`config.mk`:
```
export PLATFORM = asap7
export DESIGN_NAME = mod_reduce_divider
export DESIGN_NICKNAME = d
export VERILOG_FILES = /design/src/rtl/modarith_pkg.sv /design/src/rtl/mod_reduce_divider_div_step.sv /design/src/rtl/mod_reduce_divider.sv
export SDC_FILE = /design/constraint.sdc
export NUM_CORES = 1
export LEC_CHECK = 0
export BUFFER_PORTS_ARGS = -buffer_cell BUFx3_ASAP7_75t_R
export CORE_UTILIZATION = 40
export CORNER = BC
export CTS_CLUSTER_SIZE = 20
export DETAILED_ROUTE_END_ITERATION = 16
export PLACE_DENSITY = 0.61
export SYNTH_ARGS = -nofsm -noshare
export SYNTH_HDL_FRONTEND = slang
export SYNTH_HIERARCHICAL = 1
export SYNTH_MINIMUM_KEEP_SIZE = 0
export SYNTH_SLANG_ARGS = --single-unit
```
`constraint.sdc`:
```
# times in ps, capacitances in fF
create_clock -name clk -period 500 [get_ports clk]
set_clock_uncertainty 10 [all_clocks]
set_input_delay 25 -clock clk [delete_from_list [all_inputs] [get_ports clk]]
set_output_delay 25 -clock clk [all_outputs]
set_load 1 [all_outputs]
```
`src/rtl/modarith_pkg.sv`:
```
// ----------------------------------------------------------------------------
// modarith_pkg
// Shared definitions for the modular-arithmetic datapath:
//   LOGQ_DEF  - default modulus width in bits
//   state_t   - divider FSM states (IDLE / CALC / DONE)
//   cnt_width - width of an iteration counter able to hold 2*logq
//   CNT_W     - counter width for the default modulus width
// ----------------------------------------------------------------------------
package modarith_pkg;

  localparam int unsigned LOGQ_DEF = 64;

  typedef enum logic [1:0] {
    S_IDLE = 2'd0,
    S_CALC = 2'd1,
    S_DONE = 2'd2
  } state_t;

  function automatic int unsigned cnt_width(input int unsigned logq);
    return $clog2(2 * logq + 1);
  endfunction

  localparam int unsigned CNT_W = cnt_width(LOGQ_DEF);

endpackage

```
`src/rtl/mod_reduce_divider_div_step.sv`:
```
// ----------------------------------------------------------------------------
// div_step
// One combinational radix-2 restoring division iteration.
//   i_rem  [LOGQ:0]   partial remainder from the previous iteration (< divisor)
//   i_bit             next dividend bit (MSB first)
//   i_div  [LOGQ-1:0] divisor
//   o_rem  [LOGQ:0]   new partial remainder
//   o_qbit            quotient bit produced by this iteration
// ----------------------------------------------------------------------------
module div_step
  import modarith_pkg::*;
#(
  parameter int unsigned LOGQ = LOGQ_DEF
) (
  input  logic [LOGQ:0]   i_rem,
  input  logic            i_bit,
  input  logic [LOGQ-1:0] i_div,
  output logic [LOGQ:0]   o_rem,
  output logic            o_qbit
);

  // One guard bit above the shifted remainder so the trial difference's
  // MSB is a reliable sign bit.
  logic [LOGQ+1:0] w_shift;
  logic [LOGQ+1:0] w_diff;

  always_comb begin
    w_shift = {i_rem, i_bit};
    w_diff  = w_shift - {2'b00, i_div};
    o_qbit  = ~w_diff[LOGQ+1];
    o_rem   = o_qbit ? w_diff[LOGQ:0] : w_shift[LOGQ:0];
  end

endmodule

```
`src/rtl/mod_reduce_divider.sv`:
```
// ----------------------------------------------------------------------------
// mod_reduce_divider
// Sequential restoring divider: out_quo = floor(in_c / in_q),
// out_rem = in_c mod in_q, one quotient bit per clock.
//   clk, rst             clock; synchronous active-low reset
//   in_valid / in_ready  operand handshake (in_c: 2*LOGQ bits, in_q: LOGQ bits)
//   out_valid / out_ready result handshake
//   out_quo  [2*LOGQ-1:0] quotient (all ones on divide-by-zero)
//   out_rem  [LOGQ-1:0]   remainder (low LOGQ bits of in_c on divide-by-zero)
//   out_dz               divide-by-zero flag for the current result
// ----------------------------------------------------------------------------
module mod_reduce_divider
  import modarith_pkg::*;
#(
  parameter int unsigned LOGQ = LOGQ_DEF
) (
  input  logic              clk,
  input  logic              rst,
  input  logic              in_valid,
  output logic              in_ready,
  input  logic [2*LOGQ-1:0] in_c,
  input  logic [LOGQ-1:0]   in_q,
  output logic              out_valid,
  input  logic              out_ready,
  output logic [2*LOGQ-1:0] out_quo,
  output logic [LOGQ-1:0]   out_rem,
  output logic              out_dz
);

  localparam int unsigned CW = cnt_width(LOGQ);

  state_t              r_state;
  logic [CW-1:0]       r_cnt;
  // Dividend bits leave at the MSB while quotient bits enter at the LSB,
  // so one register holds both; after 2*LOGQ shifts it is the quotient.
  logic [2*LOGQ-1:0]   r_dq;
  logic [LOGQ-1:0]     r_div;
  logic [LOGQ:0]       r_prem;
  logic                r_in_ready;
  logic                r_out_valid;
  logic [2*LOGQ-1:0]   r_quo;
  logic [LOGQ-1:0]     r_rem;
  logic                r_dz;

  logic [LOGQ:0]       w_prem_next;
  logic                w_qbit;

  div_step #(.LOGQ(LOGQ)) u_step (
    .i_rem  (r_prem),
    .i_bit  (r_dq[2*LOGQ-1]),
    .i_div  (r_div),
    .o_rem  (w_prem_next),
    .o_qbit (w_qbit)
  );

  always_ff @(posedge clk) begin
    if (!rst) begin
      r_state     <= S_IDLE;
      r_cnt       <= '0;
      r_dq        <= '0;
      r_div       <= '0;
      r_prem      <= '0;
      r_in_ready  <= 1'b1;
      r_out_valid <= 1'b0;
      r_quo       <= '0;
      r_rem       <= '0;
      r_dz        <= 1'b0;
    end else begin
      case (r_state)
        S_IDLE: begin
          if (in_valid) begin
            r_dq       <= in_c;
            r_div      <= in_q;
            r_prem     <= '0;
            r_in_ready <= 1'b0;
            if (in_q != '0) begin
              r_cnt   <= CW'(2 * LOGQ);
              r_state <= S_CALC;
            end else begin
              r_quo       <= '1;
              r_rem       <= in_c[LOGQ-1:0];
              r_dz        <= 1'b1;
              r_out_valid <= 1'b1;
              r_state     <= S_DONE;
            end
          end
        end
        S_CALC: begin
          r_dq   <= {r_dq[2*LOGQ-2:0], w_qbit};
          r_prem <= w_prem_next;
          r_cnt  <= r_cnt - CW'(1);
          if (r_cnt == CW'(1)) begin
            r_quo       <= {r_dq[2*LOGQ-2:0], w_qbit};
            r_rem       <= w_prem_next[LOGQ-1:0];
            r_dz        <= 1'b0;
            r_out_valid <= 1'b1;
            r_state     <= S_DONE;
          end
        end
        S_DONE: begin
          if (out_ready) begin
            r_out_valid <= 1'b0;
            r_in_ready  <= 1'b1;
            r_state     <= S_IDLE;
          end
        end
        default: begin
          r_out_valid <= 1'b0;
          r_in_ready  <= 1'b1;
          r_state     <= S_IDLE;
        end
      endcase
    end
  end

  assign in_ready  = r_in_ready;
  assign out_valid = r_out_valid;
  assign out_quo   = r_quo;
  assign out_rem   = r_rem;
  assign out_dz    = r_dz;

endmodule

```
==> impl_results.md, run 1 <==
- M4 WL post-DR: between 1000 and 1500 µm
- CP peak stage delay: 39 ps
- Flops & latches, synth: 462
- Kind of critical path: reg2reg
- Worst rel slew slack: -1.93%
- RSZ-0062 raised after global routing: false
- Die width: 34.4 µm
- Uppermost layer routed: M7
- Post-CTS sizing: 0
- Cell count after synthesis: 3380
- Worst-skew pair later-pin latency: approximately 85 ps
- Layout cell share with drive strength beyond 1: 51.1%
- Final Slew Violations: 26
- Crit end category: flip-flop
- Clock Path Buffers: 3
- Crit start category: flip-flop
- Required time of the critical path: approximately 560 ps
- Worst setup path startpoint: r_dq[127]
- Final WL: 12500 µm
- Seq. cell area: 135 µm²
- Total power: 0.00517 W
- Cell repeated most along the worst path: AO21x1
- IO Pins: 391
- Ant. Diodes: 0
- Final Hold Vio Count: 0
- Worst min-delay path class: in2reg
- H-tree depth: 1
- Final setup viols: 0
- DRT antenna net count: 0
- IO buf count: 390
- Mapped Nets: 3577
- M3 routed WL: 5690 µm
- Setup TNS: 0 ps
- Pwr Density: between 9000 and 10000 nW/µm²
- Number of distinct library cells after synthesis: 43
- First-pass GRT wire length: 18200 µm
- Sequential area share after synthesis: 32.1%
- Die ar.: roughly 1200 µm²
- Gp weighted congestion: 0.599
- Synthesized area: 420 µm²
- CTS clock-pin slew for the worst setup and hold paths: approximately 13 ps
- Number of global-route vias before repair: 31.3k
- Vias per cell: roughly 7.6
- Routed vias: 36.3k
- DR pass1 iterations: 4
- Crit path cell chain: INVx1 > NOR2x1 > FAx1 > MAJx2 > OA21x2 > OR2x2 > AO21x1 > AO211x2 > AND3x2 > OA211x2 > OR4x1 > BUFx6f > OR2x2 > XNOR2x1 > AND3x1 > AO21x1 > AND4x1 > AO21x1 > AO221x1 > BUFx2
- Final net count: 4656
- Post-DP HPWL: roughly 8600 µm
- CTS tree: built
- Buf/Inv on CP: 3
- Worst Tran Pin Value: 326 ps
- Initial Util: 40.4%
- CP max stage cell: DFFHQNx1
- Layout Area Growth over Synthesis: 24.4%
- Worst Hold Launch: in_c[91]
- CORE AREA: 1040 µm²
- Critical path fanouts, max: 46
- M2 Routed Length: 5130 µm
- Filler cells: 5230
- Clock sinks: 462
- Crit path DAT: 537 ps
- 1st-iter DRT viols: 853
- Num CTS Buffers: 28
- Status: complete, but fails checks
- Synthesis warning total: 33
- Largest net degree at the start of global routing: roughly 120
- Tcrit/Tclk final: between 90% and 100%
- CTS root buf: BUFx8
- Leakage: 350 nW
- DRC errors left: 0
- Postcts setup bufs: 0
- Failing checks: max-slew violations
- Avg Cell Area, Syn: 0.124 µm²
- Worst R2R Start: r_dq[127]
- Fmax: 2090 MHz
- MaxCap Viol Count: 0
- DR WL/cell: 2.62 µm
- Multi-input logic area: 244 µm²
- Largest delay share family, worst path: simple AND/OR/NAND/NOR gates
- Die Y: 34.4 µm
- Gr ovfl total: 0
- Fin crit period: 478 ps
- Cell row count: ~120
- Worst VDD drop: 0.00659 V
- All-Layer GR Usage: between 10% and 20%
==> cell usage in the layout, fill, tap and decap left out, types with 2 or more instances in the layout <==
master    synthesis  routed
OR3x1            18      18
OA31x2            5       5
OAI21x1          16      16
BUFx16f           0      25
OA211x2         218     218
BUFx12            0       3
BUFx8             0       3
NOR2x1           14      14
INVx2             1       2
XOR2x2            3       3
AOI211x1         68      68
BUFx6f            6      16
OR2x2            70      70
AO21x1          440     440
NAND2x1         166     164
BUFx3            11     428
AOI21x1          22      22
BUFx24            0       3
AND2x2          327     327
XNOR2x1          42      42
INVx3             0       4
AND4x1           75      75
AO221x1          93      93
AO31x2            8       8
NAND2x2           1       3
DFFHQNx1        462     461
MAJx2            65      65
OR4x1            17      17
OA21x2          105     105
XNOR2x2         126     126
INVx1           492     490
AO32x1            8       8
NAND3x1           3       3
BUFx2           227     859
AOI221x1         71      71
OR5x1            10      10
AO22x1            3       3
AND3x1          102     101
AO211x2           5       5
AOI22x1          66      66
==> kinds of logic (layout without fill, tap and decap cells) <==
family	Yosys count	count (layout)	synth area share [%]
XOR/XNOR	171	171	6.67
flip-flops	462	462	32.1
buffers and inverters	745	1834	9.94
AO/OA/AOI/OAI	1129	1129	32.0
adder cells (fa/ha/maj)	66	66	2.08
AND/OR/NAND/NOR	807	807	17.3
==> synthesized netlist by cell type <==
cell        n  share of area (%)
NOR2x1     14               0.29
AO211x2     5               0.28
AND2x2    327                6.8
BUFx2     227                3.9
NOR3x1      1              0.038
DFFHQNx1  462                 32
OR5x1      10               0.28
OA31x2      5               0.26
NAND3x1     3               0.11
AOI22x1    66                2.3
FAx1        1              0.049
AO31x2      8               0.44
AO32x1      8               0.22
AO22x1      3              0.094
INVx1     492                5.1
BUFx4f      2              0.056
XOR2x2      3               0.11
OR3x2       1              0.024
AND3x2      1              0.024
AO221x1    93                3.2
OR2x2      70                1.5
BUFx3      11               0.23
OA22x2      1              0.035
MAJx2      65                2.0
AOI211x1   68                2.8
AND3x1    102                2.1
OA211x2   218                6.1
OA21x2    105                2.6
AND4x1     75                1.8
NAND2x2     1              0.035
NAND2x1   166                3.5
AO21x1    440                9.2
XNOR2x1    42                1.7
XNOR2x2   126                4.8
BUFx6f      6               0.21
BUFx12f     6               0.37
AND5x1      1              0.028
AOI21x1    22               0.61
OAI21x1    16               0.44
OR3x1      18               0.37
OR4x1      17               0.41
INVx2       1              0.014
AOI221x1   71                3.4
==> final cells by class <==
class / instances / area share [%]
Clock buffer: 36 / 2.05
Clock inverter: 4 / 0.114
Inverter: 493 / 4.14
Multi-Input combinational cell: 2173 / 46.7
Sequential cell: 462 / 25.8
Tap cell: 298 / 1.66
Timing Repair Buffer: 1301 / 19.6
==> sequential cells by signal, summed over array words and instances, names as in the netlist <==
name,count
r_div,64
r_cnt,8
out_quo,128
in_ready,1
out_rem,64
r_prem,65
out_dz,1
r_state,2
out_valid,1
r_dq,128
==> what timing repair did <==
item / in CTS / in global routing
hold buffers: 784 / 73
endpoints found under the setup margin: 0 / 0
hold endpoints to repair: 274 / 38
==> per-stage QoR <==
| stage | worst slack [ps] | utilization [%] | instance area, µm² | instances | hold slack (ps) |
|---|---|---|---|---|---|
| global placement | 43.7 | 43.2 | 449 | 3870 | 26.4 |
| finish | 21.9 | 50.3 | 522 | 4767 | 3.64 |
| global route | 8.33 | 50.3 | 522 | 4767 | 0.511 |
| detailed placement | 40.8 | 43.2 | 449 | 3870 | 27.8 |
| floorplan | 69.1 | - | 420 | 3380 | 22.1 |
| CTS | 27.8 | 49.8 | 517 | 4694 | -20.0 |
==> per-layer routing <==
metal	GRT usage [%]	vias up
M1	-	13755
M2	30.8	19888
M3	23.0	2340
M4	2.75	285
M5	1.87	6
M6	0.0620	4
M7	0.0747	-
==> worst register-to-register path, stage delays in order, from the launching register on <==
cell and delay, ps:
DFFHQNx1 39, INVx1 18, NOR2x1 16, FAx1 26, MAJx2 24, OA21x2 17
OR2x2 18, AO21x1 19, AO211x2 26, AND3x2 28, OA211x2 23, OR4x1 16
BUFx6f 26, OR2x2 40, XNOR2x1 15, AND3x1 25, AO21x1 17, AND4x1 23
AO21x1 13, AO221x1 14, BUFx2 14
==> report_power, final <==
part	switching, W	internal [W]
clock network	0.000525	0.000625
registers	0.000138	0.00178
logic	0.00103	0.00107
==> worst paths after layout <==
check	depth (start not counted)	endpoint	slack, ps
min reg2reg	1	out_quo[85]	22
min	7	r_dq[91]	4
max reg2reg	20	out_rem[44]	22
max	20	out_rem[44]	22
Power figures use the tool's default switching activity.
==> run 2: changes to the inputs <==
--- a/config.mk
+++ b/config.mk
@@ -11,6 +11,7 @@
 export CTS_CLUSTER_SIZE = 20
 export DETAILED_ROUTE_END_ITERATION = 16
 export PLACE_DENSITY = 0.61
+export RECOVER_POWER = 100
 export SYNTH_ARGS = -nofsm -noshare
 export SYNTH_HDL_FRONTEND = slang
 export SYNTH_HIERARCHICAL = 1
==> run 2 against run 1 <==
Effect of this change: worst hold slack got worse by 0.26 ps; cell count unchanged; via count decreased by 0.27%; design area decreased by 0.71%; utilization decreased by 0.36 points; the flow now finishes without violations; highest routed layer unchanged; combinational power decreased by 2%; clock power about the same; flip-flop and latch count unchanged.
==> impl_results.md, run 2 (synthesis gave the netlist of run 1 again) <==
- Vias per cell: approximately 7.6
- Critical path fanouts, max: 46
- IO Pins: 391
- DRC errors left: 0
- M2 Resource Use GR: a little under a third
- Die width: ~34 µm
- Postcts setup bufs: 0
- Final WL: 12500 µm
- Ant. Diodes: 0
- 1st-iter DRT viols: about 920
- Routed vias: about 36k
- Fin crit period: 483 ps
- GRT busiest layer: M2
- DR pass1 iterations: 4
- H-tree depth: 1
- Worst VDD drop: 0.00591 V
- Clock sinks: 462
- Status: complete, no violations
- Worst-skew pair later-pin latency: around 84 ps
- Layout Area Growth over Synthesis: 23.5%
- Die Y: 34.4 µm
- M4 usage: 2.75%
- Final net count: roughly 4.7k
- Worst min-delay path class: in2reg
- CTS tree: built
- Crit start category: flip-flop
- Initial Util: between 40% and 50%
- Crit end category: flip-flop
- IO buf count: 390
- CTS clock-pin slew for the worst setup and hold paths: ~14 ps
- Worst rel slew slack: under 10%
- Final setup viols: 0
- MaxCap Viol Count: 0
- Required time of the critical path: 559 ps
- Crit path DAT: around 540 ps
- Leakage: 343 nW
- Fmax: a little over 2000 MHz
- Gp weighted congestion: ~0.60
- Layout cell share with drive strength beyond 1: 51.0%
- Post-CTS sizing: 0
- Num CTS Buffers: 28
- RSZ-0062 raised after global routing: false
- Most common cell after layout, fill and taps aside: BUFx2
- Kind of critical path: reg2reg
- Tcrit/Tclk final: 96.6%
- Die ar.: 1180 µm²
- DRT antenna net count: 0
- CTS root buf: BUFx8
- Most frequent cells in the layout: 1070 x BUFx2, 490 x INVx1, 462 x DFFHQNx1, 440 x AO21x1, 327 x AND2x2
- Fin util: 49.9%
- Final Hold Vio Count: 0
- Pwr Density: 9870 nW/µm²
- CORE AREA: 1040 µm²
- All-Layer GR Usage: 12.0%
- Gr ovfl total: 0
- GR Util M3: 23.0%
- Final Slew Violations: 0
- Cell row count: 119
- DR WL/cell: 2.62 µm
- Clock Path Buffers: 3
- Setup TNS: 0 ps
- First-pass GRT wire length: 18200 µm
- Post-DP HPWL: ~8600 µm
- Worst Tran Pin Value: 311 ps
- Number of global-route vias before repair: 31.3k
- Largest net degree at the start of global routing: 123
==> run 2: cell type report <==
class                      instances  area, µm²
clock buffer                      36       10.7
clock inverter                     4      0.598
multi-input combinational       2173        244
inverter                         493       21.6
tap                              298       8.69
sequential                       462        135
fill                            5325        521
timing repair buffer            1301       98.7
==> run 2: worst paths after layout <==
check	from	to	slack, ps	depth (start not counted)
hold reg to reg	r_dq[84]	out_quo[85]	23	1
setup reg to reg	r_dq[127]	out_rem[44]	17	20
setup / recovery	r_dq[127]	out_rem[44]	17	20
hold / removal	in_c[77]	r_dq[77]	3	7
==> run 2: metrics by stage <==
| step | hold slack [ps] | power [W] | setup WS (ps) | instance area, µm² | instances |
|---|---|---|---|---|---|
| floorplan | 22.1 | 0.00339 | 69.1 | 420 | 3380 |
| global placement | 26.4 | 0.00379 | 43.7 | 449 | 3870 |
| detailed placement | 27.8 | 0.00379 | 40.8 | 449 | 3870 |
| CTS | -20.0 | 0.00515 | 27.8 | 517 | 4694 |
| global route | 0.511 | 0.00526 | 4.20 | 519 | 4767 |
| finish | 3.38 | 0.00512 | 17.1 | 519 | 4767 |
==> run 2: worst max-delay path: stages (launching register included) <==
cell and delay [ps]:
DFFHQNx1 39, INVx1 18, NOR2x1 16, FAx1 26, MAJx2 24, OA21x2 17
OR2x2 18, AO21x1 19, AO211x2 26, AND3x1 29, OA211x2 25, OR4x1 16
BUFx6f 25, OR2x2 27, XNOR2x1 15, AND3x1 25, AO21x1 16, AND4x1 23
AO21x1 13, AO221x1 14, BUFx2 14
==> run 2: what timing repair did <==
| item | in CTS | in global routing |
|---|---|---|
| endpoints found under the setup margin | 0 | 0 |
| hold buffers | 784 | 73 |
| endpoints found under the hold margin | 274 | 38 |
==> run 2: power by group <==
group,internal [W],switching [W]
Combinational,0.00103,0.00102
Sequential,0.00178,0.000138
Clock,0.000624,0.000525
==> run 2: routing by layer <==
layer  up-vias  share of wire [%]  wire length (µm)
M5           4                2.5               318
M7           -               0.11                14
M4         287                 10              1300
M1       13753                  -                 -
M3        2268                 46              5700
M2       19864                 41              5160
M6           4              0.056                 7
==> run 3: changes to the inputs <==
==> constraint.sdc (replaced) <==
# times in ps, capacitances in fF
create_clock -name clk -period 547 [get_ports clk]
set_clock_uncertainty 10 [all_clocks]
set_input_delay 27.35 -clock clk [delete_from_list [all_inputs] [get_ports clk]]
set_output_delay 27.35 -clock clk [all_outputs]
set_load 1 [all_outputs]
==> run 3 against run 2 <==
Effect of this change: the flow now finishes with violations (max-slew violations); combinational power shrank 9%; clock power fell by 14%; sequential share of layout area grew 0.31 points; highest routed layer is now M5.
==> impl_results.md, run 3 (synthesis gave the netlist of run 1 again) <==
- DR pass1 iterations: 5
- MaxCap Viol Count: 0
- Worst R2R Start: r_dq[127]
- Post-CTS sizing: 0
- Routed vias: 35.7k
- Leakage: 338 nW
- Worst Hold Launch: in_q[43]
- M4 usage: 2.91%
- CTS tree: built
- Pwr Density: 8980 nW/µm²
- Worst VDD drop: around 0.0053 V
- Worst rel slew slack: -29.0%
- GR Util M3: 23.1%
- Filler cells: 5416
- Worst min-delay path class: in2reg
- First-pass GRT wire length: between 15000 and 20000 µm
- Worst Tran Pin Value: 413 ps
- IO Pins: 391
- Final WL: 12500 µm
- Cell row count: 119
- Critical path fanouts, max: 19
- Total power: 0.00460 W
- Seq. cell area: 135 µm²
- Crit start category: flip-flop
- Die Y: 34.4 µm
- Final net count: roughly 4.6k
- M2 Resource Use GR: 31.4%
- Fin util: between 40% and 50%
- 1st-iter DRT viols: 886
- IO buf count: 390
- CTS root buf: BUFx8
- Final Hold Vio Count: 0
- Status: complete, but fails checks
- Failing checks: max-slew violations
- H-tree depth: 1
- GRT busiest layer: M2
- Tcrit/Tclk final: ~90%
- Gp weighted congestion: about 0.6
- Setup TNS: 0 ps
- DRC errors left: 0
- Worst setup path startpoint: r_dq[127]
- Num CTS Buffers: 28
- Kind of critical path: reg2reg
- Crit end category: flip-flop
- Worst r2r dst: out_rem[13]
- Clock Path Buffers: 3
- Final setup viols: 0
- Vias per cell: 7.62
- Most common cell after layout, fill and taps aside: BUFx2
- Hold path depth: 6
- All-Layer GR Usage: between 10% and 20%
- Final Slew Violations: 82
- Required time of the critical path: 610 ps
- RSZ-0062 raised after global routing: false
- Most frequent cells in the layout: 1004 x BUFx2, 492 x INVx1, 462 x DFFHQNx1, 440 x AO21x1, 327 x AND2x2
- CORE AREA: 1040 µm²
- Initial Util: between 40% and 50%
- Number of global-route vias before repair: about 31k
- Die ar.: approximately 1200 µm²
- Crit path DAT: 559 ps
- Clock sinks: approximately 460
- Hold EP: r_div[43]
- DR WL/cell: approximately 2.7 µm
- CTS clock-pin slew for the worst setup and hold paths: 18 ps
- Post-DP HPWL: 8550 µm
- Fmax: ~2000 MHz
- Postcts setup bufs: 0
- DRT antenna net count: 0
- Die width: 34.4 µm
- Gr ovfl total: 0
- Largest net degree at the start of global routing: 140
- Worst-skew pair later-pin latency: 82 ps
- R2R depth: 20
- Layout Area Growth over Synthesis: 22.0%
- Ant. Diodes: 0
- Multi-input logic area: 244 µm²
- R2R setup slack: 51 ps
- Fin crit period: 496 ps
- Layout cell share with drive strength beyond 1: 50.1%
- Hold Buf Count CTS: 780
## run 3: per-layer routing
layer  vias to the layer above  routed length, µm
M7                           -                  0
M1                       13600                  -
M5                           0                288
M2                       19573               5280
M4                         249               1300
M3                        2304               5660
M6                           0                  0
## run 3: area by class of cell
type / count / area share (%)
sequential: 462 / 26.3
inverter: 493 / 4.21
multi-input combinational: 2173 / 47.6
clock buffer: 35 / 1.92
clock inverter: 5 / 0.119
tap: 298 / 1.70
timing repair buffer: 1224 / 18.2
## run 3: how the worst max path moves through the flow
| stage | endpoint | depth (start not counted) |
|---|---|---|
| detailed placement | out_rem[47] | 20 |
| floorplan | out_rem[52] | 20 |
| finish | out_rem[13] | 20 |
| global placement | out_rem[48] | 20 |
| CTS | out_rem[61] | 19 |
| global route | out_rem[13] | 21 |
## run 3: per-stage QoR
stage                     area (µm²)  std cells  setup WS, ps  hold WS [ps]
after floorplan                  420       3380           116          24.5
after global placement           448       3856          83.3          26.6
after CTS                        515       4676          74.7         -13.8
after global routing             513       4690          31.5         0.380
after detailed placement         448       3856          80.6          26.8
final                            513       4690          51.1          4.97
## run 3: worst max-delay path, cell delays in order, from the launching register on
cell and delay, ps:
DFFHQNx1 39, INVx1 18, NOR2x1 15, FAx1 26, MAJx2 24, OA21x2 17, OR2x2 18, AO21x1 19
AO211x2 26, AND3x1 30, OA211x2 25, OR4x1 26, BUFx2 37, NOR2x1 19, XNOR2x2 23, AND3x1 22
AO21x1 16, AND4x1 22, AO21x1 13, AO221x1 15, BUFx2 14
## run 3: report_power, final
part / internal, W / switching, W / leakage [nW]
clock network: 0.000514 / 0.000477 / 10.1
registers: 0.00163 / 0.000124 / 74.9
logic: 0.000928 / 0.000933 / 253
total: 0.00307 / 0.00153 / 338
